`src/rtl/battle_turn_ctrl.sv`:
```
// rtl/battle_turn_ctrl.sv - two-player battle turn scheduler (optional CRIT_HIT_EN adds doubled-damage crits and a crit output)
module battle_turn_ctrl #(
    parameter logic [7:0] HP_INIT   = 8'd60,
    parameter logic [7:0] LFSR_SEED = 8'hA5
) (
    input  logic       clk,
    input  logic       reset,
    input  logic       start,
    input  logic       p1_valid,
    input  logic [1:0] p1_move,
    output logic       p1_ready,
    input  logic       p2_valid,
    input  logic [1:0] p2_move,
    output logic       p2_ready,
    output logic [1:0] mux_sel,
    input  logic [3:0] mux_dmg,
    input  logic [3:0] mux_accu,
    output logic [7:0] p1_hp,
    output logic [7:0] p2_hp,
    output logic [1:0] last_hit,
    output logic       turn_done,
    output logic       game_over,
    output logic [1:0] winner
`ifdef CRIT_HIT_EN
    ,
    output logic       crit
`endif
);

    typedef enum logic [2:0] {
        IDLE,
        COLLECT,
        ATK1,
        ATK2,
        DONE,
        OVER
    } state_t;

    state_t     state_q, state_d;
    logic [7:0] p1_hp_q, p1_hp_d;
    logic [7:0] p2_hp_q, p2_hp_d;
    logic [1:0] last_hit_q, last_hit_d;
    logic [1:0] winner_q, winner_d;
    logic [7:0] turn_cnt_q, turn_cnt_d;
    logic [7:0] lfsr_q, lfsr_d;
    logic       p1_full_q, p1_full_d;
    logic       p2_full_q, p2_full_d;
    logic [1:0] p1_mv_q, p1_mv_d;
    logic [1:0] p2_mv_q, p2_mv_d;
    logic       p2_first_q, p2_first_d;

    logic       in_atk;
    logic       attacker_p2;
    logic [1:0] atk_move;
    logic [7:0] def_hp;
    logic [3:0] rnd;
    logic       hit;
    logic       crit_hit;
    logic [4:0] dmg;
    logic [7:0] new_hp;
    logic       cap1, cap2;

    // Attack datapath: the second attack of a turn belongs to whoever did not go first.
    always_comb begin
        in_atk      = (state_q == ATK1) || (state_q == ATK2);
        attacker_p2 = (state_q == ATK1) ? p2_first_q : !p2_first_q;
        atk_move    = attacker_p2 ? p2_mv_q : p1_mv_q;
        def_hp      = attacker_p2 ? p1_hp_q : p2_hp_q;
        rnd         = lfsr_q[3:0];
        hit         = (mux_accu == 4'hF) || (rnd < mux_accu);
`ifdef CRIT_HIT_EN
        crit_hit    = hit && (rnd == 4'h0);
`else
        crit_hit    = 1'b0;
`endif
        dmg         = crit_hit ? {mux_dmg, 1'b0} : {1'b0, mux_dmg};
        if (!hit) begin
            new_hp = def_hp;
        end else if (def_hp > {3'b000, dmg}) begin
            new_hp = def_hp - {3'b000, dmg};
        end else begin
            new_hp = 8'd0;
        end
        mux_sel   = in_atk ? atk_move : 2'b00;
        turn_done = (state_q == DONE);
        game_over = (state_q == OVER);
        p1_hp     = p1_hp_q;
        p2_hp     = p2_hp_q;
        last_hit  = last_hit_q;
        winner    = winner_q;
    end

`ifdef CRIT_HIT_EN
    assign crit = in_atk && crit_hit;
`endif

    always_comb begin
        state_d    = state_q;
        p1_hp_d    = p1_hp_q;
        p2_hp_d    = p2_hp_q;
        last_hit_d = last_hit_q;
        winner_d   = winner_q;
        turn_cnt_d = turn_cnt_q;
        lfsr_d     = {lfsr_q[6:0], lfsr_q[7] ^ lfsr_q[5] ^ lfsr_q[4] ^ lfsr_q[3]};
        p1_full_d  = p1_full_q;
        p2_full_d  = p2_full_q;
        p1_mv_d    = p1_mv_q;
        p2_mv_d    = p2_mv_q;
        p2_first_d = p2_first_q;
        p1_ready   = 1'b0;
        p2_ready   = 1'b0;
        cap1       = 1'b0;
        cap2       = 1'b0;

        case (state_q)
            IDLE, OVER: begin
                if (start) begin
                    p1_hp_d    = HP_INIT;
                    p2_hp_d    = HP_INIT;
                    turn_cnt_d = 8'd0;
                    winner_d   = 2'b00;
                    last_hit_d = 2'b00;
                    p1_full_d  = 1'b0;
                    p2_full_d  = 1'b0;
                    state_d    = COLLECT;
                end
            end
            COLLECT: begin
                p1_ready = !p1_full_q;
                p2_ready = !p2_full_q;
                cap1     = p1_valid && p1_ready;
                cap2     = p2_valid && p2_ready;
                if (cap1) begin
                    p1_full_d = 1'b1;
                    p1_mv_d   = p1_move;
                end
                if (cap2) begin
                    p2_full_d = 1'b1;
                    p2_mv_d   = p2_move;
                end
                // A tie on the capture cycle alternates by turn parity.
                if (cap1 && cap2) begin
                    p2_first_d = turn_cnt_q[0];
                end else if (cap1 && !p2_full_q) begin
                    p2_first_d = 1'b0;
                end else if (cap2 && !p1_full_q) begin
                    p2_first_d = 1'b1;
                end
                if ((p1_full_q || cap1) && (p2_full_q || cap2)) begin
                    state_d = ATK1;
                end
            end
            ATK1, ATK2: begin
                if (attacker_p2) begin
                    p1_hp_d       = new_hp;
                    last_hit_d[1] = hit;
                end else begin
                    p2_hp_d       = new_hp;
                    last_hit_d[0] = hit;
                end
                if (new_hp == 8'd0) begin
                    winner_d = attacker_p2 ? 2'b10 : 2'b01;
                    state_d  = OVER;
                end else begin
                    state_d = (state_q == ATK1) ? ATK2 : DONE;
                end
            end
            DONE: begin
                turn_cnt_d = turn_cnt_q + 8'd1;
                p1_full_d  = 1'b0;
                p2_full_d  = 1'b0;
                state_d    = COLLECT;
            end
            default: begin
                state_d = IDLE;
            end
        endcase
    end

    always_ff @(posedge clk) begin
        if (reset) begin
            state_q    <= IDLE;
            p1_hp_q    <= HP_INIT;
            p2_hp_q    <= HP_INIT;
            last_hit_q <= 2'b00;
            winner_q   <= 2'b00;
            turn_cnt_q <= 8'd0;
            lfsr_q     <= LFSR_SEED;
            p1_full_q  <= 1'b0;
            p2_full_q  <= 1'b0;
            p1_mv_q    <= 2'b00;
            p2_mv_q    <= 2'b00;
            p2_first_q <= 1'b0;
        end else begin
            state_q    <= state_d;
            p1_hp_q    <= p1_hp_d;
            p2_hp_q    <= p2_hp_d;
            last_hit_q <= last_hit_d;
            winner_q   <= winner_d;
            turn_cnt_q <= turn_cnt_d;
            lfsr_q     <= lfsr_d;
            p1_full_q  <= p1_full_d;
            p2_full_q  <= p2_full_d;
            p1_mv_q    <= p1_mv_d;
            p2_mv_q    <= p2_mv_d;
            p2_first_q <= p2_first_d;
        end
    end

endmodule
```
`config.mk`:
```
export PLATFORM = ihp-sg13g2
export DESIGN_NAME = battle_turn_ctrl
export DESIGN_NICKNAME = d
export VERILOG_FILES = /design/src/rtl/battle_turn_ctrl.sv
export SDC_FILE = /design/constraint.sdc
export NUM_CORES = 1
export LEC_CHECK = 0
export ABC_AREA = 0
export BUFFER_PORTS_ARGS = -buffer_cell sg13g2_buf_2
export CAP_MARGIN = 20
export CORE_UTILIZATION = 35
export DETAILED_ROUTE_END_ITERATION = 8
export PLACE_DENSITY = 0.52
export SETUP_SLACK_MARGIN = 0.4
export SLEW_MARGIN = 10
export SYNTH_ARGS = -nofsm -noshare
export SYNTH_HDL_FRONTEND = slang
export SYNTH_SLANG_ARGS = --single-unit
```
`constraint.sdc`:
```
create_clock -name clk -period 5.3 [get_ports clk]
set_input_delay 0.265 -clock clk [delete_from_list [all_inputs] [get_ports clk]]
set_output_delay 0.265 -clock clk [all_outputs]
set_load 0.03 [all_outputs]
```
==> results.md, run 1 <==
* Status: complete, no violations
* Post-CTS setup buffer count at 0
* Average instance area after synthesis at 14.2 um^2
* Final critical-path share of the clock period at 0.495
* Synthesized instance count at approximately 350
* Total of endpoints with negative setup slack in the final report at 0
* GP Congestion at 0.494
* Cell type contributing the most total cell area after synthesis: dfrbpq_1
* Fin. Hold Viols at 0
* Highest clock rate at ~0.38 GHz
* Final cell area excluding filler cells at 5840 um^2
* Grt total ovfl at 0
* Top cell type's share of synthesized area at 0.379
* Crit-path max FO at 8
* Count of yosys warnings during synthesis at 1
* Synth-to-layout area growth at 15.9%
* Detailed-route via count at 2648
* Number of antenna violations at the first check in global routing at 0
* Antenna viol nets, final at 0
* Routed vias/inst at 5.90
* CORE AREA at 14000 um^2
* Number of port buffers at 42
* Sort of element at the end of the critical path: register
* N_taps at 0
* Count of TritonRoute iterations in the first routing pass at 4
* Y dimension of the die at 155 um
* Via count of the first global-routing pass at 2793
* Final sum of negative setup slack at 0 ns
* Total inserted antenna cells at 0
* Tightest Pin Transition at 0.536 ns
* Most used DFF post-synth: dfrbpq_1
* Inserted Clock Buffers at 9
* Die area at roughly 24000 um^2
* HPWL Detailed at 8270 um
* Die outline width at 155 um
* Power density over the cells at 156 nW/um^2
* # clock sinks at 39
* Number of different library cells in the post-synthesis netlist at 32
* Post-Syn Area at 5040 um^2
* Starting DRT DRC Count at 127
* Clock root cell: buf_4
* # Max-Cap Violations at 0
* Register area share after synthesis at 0.379
* Aggregate routed wire length at 10500 um
* Synth area leaders: dfrbpq_1 (38%), mux2_1 (6.5%), a21oi_1 (4.9%), nand2b_1 (4.9%), o21ai_1 (4.0%)
* Number of rows in the core area at 31
* DRC at 0
* Critical path launch point type: register
* Number of max-slew violations in the final report at 0
* Pin count of the biggest net entering global routing at 9
* IR Drop Worst-Case VDD at 0.00317 V
* Post-CTS sizing at 0
* #FFs+latches synth at 39
* Leakage at 526 nW
* Later-pin clock latency in the skew report at between 0.2 and 0.25 ns
* Post-detailed-route wirelength per cell at 23.3 um
* Headroom to the max-slew limit at 0.786
* Worst Path Arrival at between 2 and 3 ns
* Required @ worst endpoint at between 5 and 6 ns
* CTS tree: built
* Time the final worst path needs with I/O delays and setup at 2.62 ns
* Unrepaired setup endpoints after global routing: false
* Net count of the finished layout at 467
* Wire length of the first global-routing pass at 16900 um
* Number of top-level pins at 43
* H-tree depth reported by CTS at 3
* Critical path class: register to register
* Worst min path class: input pin to register
* Max-fanout violation count at 0
* Fraction of final layout cells sized beyond drive strength 1 at 0.118
* Maximum number of buffers from clock root to sink at 2
* Clock Skew at roughly 0.012 ns
* Number of hold buffers added after CTS at 0
* Cell area after placement at ~5700 um^2
* Global routing usage summed across all routing layers at 0.0610
* Initial Utilization at 0.360
* Clock transition time at the flip-flop clock pins of the worst setup and hold paths at 0.04 ns
* WHS at 0.196 ns
-- registers in the layout, summed over array words and instances (netlist names) --
signal	flops
p1_mv_q	2
last_hit	2
p1_full_q	1
p2_mv_q	2
winner	2
p2_hp	8
p1_hp	8
state_q	3
turn_cnt_q	1
p2_full_q	1
p2_first_q	1
lfsr_q	8
-- cell type report --
| cell class | instances | area (um^2) |
|---|---|---|
| clock buffers | 9 | 131 |
| inverters | 17 | 92.5 |
| fillers | 915 | 8170 |
| repair buffers | 65 | 548 |
| clock inverters | 1 | 5.44 |
| flip-flops and latches | 39 | 1910 |
| multi-input cells | 279 | 2870 |
| tie cells | 39 | 283 |
-- metal layers --
layer	global-route usage	up-vias	routed length, um
Metal1	-	1432	-
Metal2	0.146	1189	5600
Metal3	0.103	24	4790
Metal4	0	3	83
Metal5	0	-	8
-- power breakdown --
group / internal [mW] / switching [mW]
combinational: 0.134 / 0.204
sequential: 0.425 / 0.0154
clock: 0.0628 / 0.0692
total: 0.622 / 0.288
-- layout by cell type, fill, tap and decap left out, types with 9 or more instances in the layout --
cell type | Yosys | routed
buf_2 | 3 | 42
dfrbpq_1 | 39 | 39
tiehi | 1 | 39
a21oi_1 | 27 | 27
nand2b_1 | 27 | 27
nand2_1 | 23 | 23
buf_1 | 13 | 23
o21ai_1 | 22 | 22
nor3_1 | 19 | 19
inv_1 | 17 | 18
nor2b_1 | 18 | 18
nand3_1 | 18 | 18
mux2_1 | 18 | 18
or2_1 | 18 | 18
nor2_1 | 17 | 17
a22oi_1 | 11 | 11
a21o_1 | 11 | 11
a221oi_1 | 10 | 10
buf_4 | 1 | 9
-- per-stage QoR --
step           utilization  worst slack (ns)  instances  total power, mW
2_1_floorplan            -              3.35        392            0.700
3_3_place_gp         0.407              2.68        439            0.784
3_5_place_dp         0.407              2.71        439            0.781
4_1_cts              0.417              2.68        449            0.918
5_1_grt              0.417              2.50        449            0.969
6_report             0.417              2.68        449            0.911
-- critical path, stage by stage, from the launching register on --
cell and delay [ns]:
dfrbpq_1 0.27, nor2b_1 0.30, buf_1 0.20, nand3_1 0.24, nand2_2 0.13, buf_1 0.23, mux2_1 0.25, nand3_1 0.06
nand4_1 0.13, a221oi_1 0.21, nand4_1 0.24, a21o_1 0.17, a21oi_1 0.07
-- cell usage after synthesis (4+ instances only) --
master	instances
a21o_1	11
a21oi_1	27
a221oi_1	10
a22oi_1	11
and2_1	5
buf_1	13
dfrbpq_1	39
inv_1	17
mux2_1	18
nand2_1	23
nand2b_1	27
nand3_1	18
nand3b_1	4
nand4_1	5
nor2_1	17
nor2b_1	18
nor3_1	19
nor4_1	5
o21ai_1	22
or2_1	18
or4_1	4
xnor2_1	4
-- cells by family (layout without fill, tap and decap cells) --
logic type	count (synthesis)	count (layout)	share of synthesized area
muxes	18	18	0.0648
and+or+nand+nor	173	173	0.316
other	1	39	0.00144
DFF	39	39	0.379
buffers and inverters	35	92	0.0501
xor gates and xnor gates	7	7	0.0202
AOI/OAI and AO/OA	81	81	0.168
-- final timing paths --
check / cells after the start / endpoint / slack [ns] / start
worst max-delay path: 12 / state_q[0] / 2.68 / state_q[1]
worst min-delay path: 2 / p2_mv_q[1] / 0.20 / reset
worst max register to register: 12 / state_q[0] / 2.68 / state_q[1]
worst min register to register: 1 / lfsr_q[7] / 0.28 / lfsr_q[6]
(Power assumes the default switching activity.)
==> run 2: changes to the inputs <==
Settings changed: PLACE_DENSITY 0.52 to 0.54.
Clock period 5.3 ns to 2.25 ns, I/O delays scaled along.
==> results.md, run 2 (same netlist as run 1, synthesis figures left out) <==
* CORE AREA at 14000 um^2 (unchanged)
* Number of top-level pins at 43 (unchanged)
* Total of fill cells in the finished design at 894 (-2.3%)
* Status: complete, no violations
* Final critical-path share of the clock period at 0.871 (+0.377)
* Fraction of final layout cells sized beyond drive strength 1 at 0.201 (+0.0832)
* Maximum number of buffers from clock root to sink at 2 (unchanged)
* Cell area after placement at 5830 um^2 (+2.3%)
* Power density over the cells at 373 nW/um^2 (+140%)
* Die outline width at 155 um (unchanged)
* Fin. Hold Viols at 0 (unchanged)
* Count of TritonRoute iterations in the first routing pass at 4 (unchanged)
* Headroom to the max-slew limit at 0.869 (+0.0827)
* N_taps at 0 (unchanged)
* Unrepaired setup endpoints after global routing: true
* Final cell area excluding filler cells at 6400 um^2 (+9.6%)
* Pin count of the biggest net entering global routing at 9 (unchanged)
* Number of max-slew violations in the final report at 0 (unchanged)
* Clock transition time at the flip-flop clock pins of the worst setup and hold paths at 0.04 ns (about the same)
* Wire length of the first global-routing pass at 17500 um (+3.7%)
* Most common library cell in the layout ignoring fill and taps: buf_2
* Post-detailed-route wirelength per cell at 22.7 um (-2.6%)
* Worst slack at placement at 0.124 ns (-2.59 ns)
* Area taken by multi-input logic gates at 2990 um^2 (+4.2%)
* Min-Delay Startpoint: p2_move[0]
* Routed vias/inst at 5.72 (-2.9%)
* Grt total ovfl at 0 (unchanged)
* Global routing usage summed across all routing layers at 0.0639 (+0.00291)
* Detailed-route via count at 2816 (+6.3%)
* Later-pin clock latency in the skew report at 0.23 ns (about the same)
* Critical register-to-register path startpoint: state_q[1]
* Via count of the first global-routing pass at 2832 (+1.4%)
* Number of hold buffers added after CTS at 0 (unchanged)
* Required @ worst endpoint at 2.36 ns (-3.04 ns)
* Leakage at 499 nW (-5.2%)
* Synth-to-layout area growth at 27.0%
* Tightest Pin Transition at 0.329 ns (-0.207 ns)
* Clock root cell: buf_4
* HPWL Detailed at 8730 um (+5.5%)
* Number of rows in the core area at 31 (unchanged)
* H-tree depth reported by CTS at 3 (unchanged)
* Overall power of the completed layout at 2.39 mW (+160%)
* Antenna viol nets, final at 0 (unchanged)
* Area of all sequential standard cells at 1920 um^2 (+0.38%)
* Time the final worst path needs with I/O delays and setup at 1.96 ns (-0.660 ns)
* Max-fanout violation count at 0 (unchanged)
* Net count of the finished layout at 510 (+9.2%)
* Clock Skew at 0.00498 ns (-0.00657 ns)
* Critical path launch point type: register
* Highest clock rate at 0.510 GHz (+34%)
* Worst Path Arrival at 2.07 ns (-0.65 ns)
* Sort of element at the end of the critical path: register
* Y dimension of the die at 155 um (unchanged)
* Crit-path max FO at 5 (-3)
* # clock sinks at 39 (unchanged)
* GP Congestion at 0.505 (+2.1%)
* Number of port buffers at 42 (unchanged)
* Critical path class: register to register
* Worst min path class: input pin to register
* # Max-Cap Violations at 0 (unchanged)
* Total of endpoints with negative setup slack in the final report at 0 (unchanged)
* Die area at 24000 um^2 (unchanged)
* Starting DRT DRC Count at 138 (+8.7%)
* Least setup slack across all paths after layout at 0.289 ns (-2.39 ns)
* IR Drop Worst-Case VDD at 0.00372 V (+17%)
* Initial Utilization at 0.360 (unchanged)
* R2r setup slk at 0.29 ns (-2.39 ns)
* Total inserted antenna cells at 0 (unchanged)
* Aggregate routed wire length at 11200 um (+6.7%)
* Startpoint of the worst setup timing path: state_q[1]
* DRC at 0 (unchanged)
* Number of antenna violations at the first check in global routing at 0 (unchanged)
* Inserted Clock Buffers at 9 (unchanged)
* CTS tree: built
* Final sum of negative setup slack at 0 ns (unchanged)
* Commonest cells after routing, fill and taps aside: buf_2 (54), buf_1 (46), tiehi (39)
* Final cell utilization of the core at 0.457 (+0.0399)
-- run 2: cell types whose count changed in the layout (fill, tap and decap cells not counted), sizes merged --
cell	delta
buf	+43
-- run 2: cell type report --
cell class              count  share of cell area
multi-input cells         279               0.467
flip-flops and latches     39               0.300
repair buffers            108               0.153
tie cells                  39              0.0442
clock buffers               9              0.0204
inverters                  17              0.0150
clock inverters             1            0.000851
-- run 2: worst paths after layout --
kind / endpoint / cells past startpoint
worst max-delay path: state_q[0] / 13
worst min-delay path: p2_mv_q[0] / 3
worst max register to register: state_q[0] / 13
worst min register to register: lfsr_q[6] / 1
-- run 2: worst max-delay path, stage by stage, from the launching register on --
cell and delay (ns):
dfrbpq_2 0.20, nor2b_2 0.15, buf_1 0.11, a21oi_2 0.09, nor2_2 0.14, mux2_2 0.22, a221oi_1 0.15, buf_1 0.12
a22oi_1 0.05, a221oi_1 0.16, nand4_1 0.14, buf_2 0.12, a21o_1 0.12, a21oi_2 0.06
-- run 2: timing repair --
item                       CTS  global route
pin swaps                   10            23
setup buffers               11            18
gates resized for setup     12            31
setup endpoints to repair   16            19
-- run 2: layer usage --
metal   vias up  global-route usage  wire length [um]
Metal1     1519                   -                 -
Metal2     1241               0.161              6210
Metal3       56               0.101              4690
Metal4        0                   0               294
Metal5        -                   0                 0
-- run 2: stage by stage --
step	std cells	hold WS, ns
after floorplan	392	0.218
after global placement	453	0.269
after detailed placement	453	0.277
after CTS	474	0.0378
after global routing	492	0.0259
final	492	0.0506
-- run 2: where the power goes --
| group | switching [mW] | internal (mW) |
|---|---|---|
| combinational | 0.550 | 0.481 |
| clock | 0.161 | 0.148 |
| sequential | 0.0412 | 1.01 |
==> run 3: changes to the inputs <==
Settings changed: PLACE_DENSITY 0.54 to 0.52.
Clock period 2.25 ns to 2 ns, I/O delays scaled along.
==> results.md, run 3 (same netlist as run 1, synthesis figures left out) <==
* Top layer reached by signal wires: Metal4
* Wire length of the first global-routing pass at 18800 um (+7.7%)
* Post-detailed-route wirelength per cell at 22.5 um (-0.97%)
* Antenna viol nets, final at 0 (unchanged)
* Startpoint of the worst setup timing path: state_q[2]
* Crit-path max cell delay at 0.22 ns (about the same)
* Y dimension of the die at 155 um (unchanged)
* Number of max-slew violations in the final report at 0 (unchanged)
* Cell depth of the worst setup path at 13 (unchanged)
* CTS tree: built
* Unrepaired setup endpoints after global routing: true
* Starting DRT DRC Count at 147 (+6.5%)
* DRC at 0 (unchanged)
* Total of endpoints with negative setup slack in the final report at 0 (unchanged)
* Count of TritonRoute iterations in the first routing pass at 4 (unchanged)
* Required @ worst endpoint at 2.10 ns (-0.26 ns)
* Die area at 24000 um^2 (unchanged)
* Critical path, cell by cell: nand2b_2 > o21ai_1 > buf_1 > nand3_1 > a22oi_1 > o21ai_1 > buf_1 > a21o_1 > a221oi_1 > nand4_1 > buf_2 > a21o_1 > a21oi_2
* H-tree depth reported by CTS at 3 (unchanged)
* Routed vias/inst at 5.77 (+0.88%)
* Placed cells at 463 (+2.2%)
* Cell depth of the worst hold path at 3 (unchanged)
* GP Congestion at 0.500 (-0.91%)
* Worst reg2reg endpoint: state_q[0]
* Commonest cells after routing, fill and taps aside: buf_1 (79), buf_2 (54), tiehi (39)
* Pin count of the biggest net entering global routing at 9 (unchanged)
* Final critical-path share of the clock period at 0.994 (+0.122)
* Grt total ovfl at 0 (unchanged)
* Initial Utilization at 0.360 (unchanged)
* Critical path launch point type: register
* Worst min path class: input pin to register
* Number of top-level pins at 43 (unchanged)
* Highest clock rate at 0.503 GHz (-1.3%)
* Number of rows in the core area at 31 (unchanged)
* Final sum of negative setup slack at 0 ns (unchanged)
* # clock sinks at 39 (unchanged)
* Kind of cell adding the most delay to the critical path: compound AO/OA/AOI/OAI gates
* Final cell area excluding filler cells at 6650 um^2 (+4.0%)
* Headroom to the max-slew limit at 0.896 (+0.0269)
* CORE AREA at 14000 um^2 (unchanged)
* Clock root cell: buf_4
* CP max stage cell: o21ai_1
* Clock Skew at 0.0119 ns (+0.00687 ns)
* Number of hold buffers added after CTS at 0 (unchanged)
* Buffer and inverter count on the worst path at 3 (unchanged)
* Routed length on Metal3 at 5220 um (+11%)
* Metal2 Routed Length at 5990 um (-3.6%)
* Metal4 routed wirelength at 642 um (+120%)
* Overall power of the completed layout at 2.81 mW (+18%)
* Most common library cell in the layout ignoring fill and taps: buf_1
* Critical register-to-register path startpoint: state_q[2]
* Maximum number of buffers from clock root to sink at 2 (unchanged)
* Cell area after placement at 5910 um^2 (+1.3%)
* Worst setup path endpoint: state_q[0]
* Fin. Hold Viols at 0 (unchanged)
* Sort of element at the end of the critical path: register
* N_taps at 0 (unchanged)
* Synth-to-layout area growth at 32.0%
* R2R cell count at 13 (unchanged)
* Fraction of final layout cells sized beyond drive strength 1 at 0.190 (-0.0111)
* Aggregate routed wire length at 11800 um (+5.9%)
* Max-fanout violation count at 0 (unchanged)
* Net count of the finished layout at 538 (+5.5%)
* R2r setup slk at 0.01 ns (-0.28 ns)
* Status: complete, no violations
* Leakage at 481 nW (-3.6%)
* Number of port buffers at 42 (unchanged)
* Total inserted antenna cells at 0 (unchanged)
* Area of all sequential standard cells at 1920 um^2 (about the same)
* Worst Path Arrival at 2.09 ns (+0.02 ns)
* Via count of the first global-routing pass at 3072 (+8.5%)
* # Max-Cap Violations at 0 (unchanged)
* HPWL Detailed at 8840 um (+1.4%)
* Total of fill cells in the finished design at 895 (+0.11%)
* Final non-filler cell total at 526 (+6.9%)
* Detailed-route via count at 3037 (+7.8%)
* Crit-path max FO at 4 (-1)
* Tightest Pin Transition at 0.261 ns (-0.0675 ns)
* Area taken by multi-input logic gates at 2970 um^2 (-0.49%)
* Die outline width at 155 um (unchanged)
* IR Drop Worst-Case VDD at 0.00440 V (+18%)
* Power density over the cells at 422 nW/um^2 (+13%)
* Clock transition time at the flip-flop clock pins of the worst setup and hold paths at 0.05 ns (about the same)
* Number of antenna violations at the first check in global routing at 0 (unchanged)
* Later-pin clock latency in the skew report at 0.23 ns (about the same)
* Time the final worst path needs with I/O delays and setup at 1.99 ns (+0.0266 ns)
* Global routing usage summed across all routing layers at 0.0687 (+0.00474)
* Final cell utilization of the core at 0.475 (+0.0183)
* Critical path class: register to register
* Inserted Clock Buffers at 9 (unchanged)
[run 3: repair_timing]
item,CTS,global route
setup endpoints to repair,24,24
setup buffers,38,9
endpoints found under the hold margin,0,0
cloned,0,0
gates resized for setup,21,20
pin swaps,27,21
[run 3: layer usage]
layer,global-route usage,vias up
Metal2,0.170,1360
Metal1,-,1583
Metal5,0,-
Metal3,0.109,94
Metal4,0.00286,0
[run 3: worst min-delay path by stage]
stage	from	slack, ns	endpoint
floorplan	p1_move[0]	0.21	p1_mv_q[0]
global placement	lfsr_q[5]	0.27	lfsr_q[6]
detailed placement	lfsr_q[6]	0.27	lfsr_q[7]
CTS	p2_move[1]	0.03	p2_mv_q[1]
global route	p2_move[1]	0.03	p2_mv_q[1]
finish	p1_move[0]	0.05	p1_mv_q[0]
[run 3: tightest hold or removal path: cells and delay by family]
| family | cells | cell delay (ns) |
|---|---|---|
| and+or+nand+nor | 1 | 0.03 |
| buffers and inverters | 1 | 0.06 |
| AOI/OAI and AO/OA | 1 | 0.05 |
[run 3: area by class of cell]
cell class | instances | share of cell area
Inverter | 17 | 0.0145
Multi-Input combinational cell | 279 | 0.447
Tie cell | 39 | 0.0425
Sequential cell | 39 | 0.288
Timing Repair Buffer | 136 | 0.181
Clock buffer | 15 | 0.0262
Clock inverter | 1 | 0.000818
[run 3: where the power goes]
| part | switching (mW) | total [mW] | internal (mW) |
|---|---|---|---|
| registers | 0.0407 | 1.17 | 1.13 |
| logic | 0.656 | 1.23 | 0.577 |
| clock network | 0.203 | 0.404 | 0.200 |
| total | 0.900 | 2.81 | 1.91 |
[run 3: metrics by stage]
step / setup slack, ns / hold WS [ns]
after floorplan: 0.151 / 0.206
after global placement: 0.0196 / 0.271
after detailed placement: -0.0171 / 0.274
after CTS: 0.0656 / 0.0337
after global routing: -0.121 / 0.0255
final: 0.0127 / 0.0451
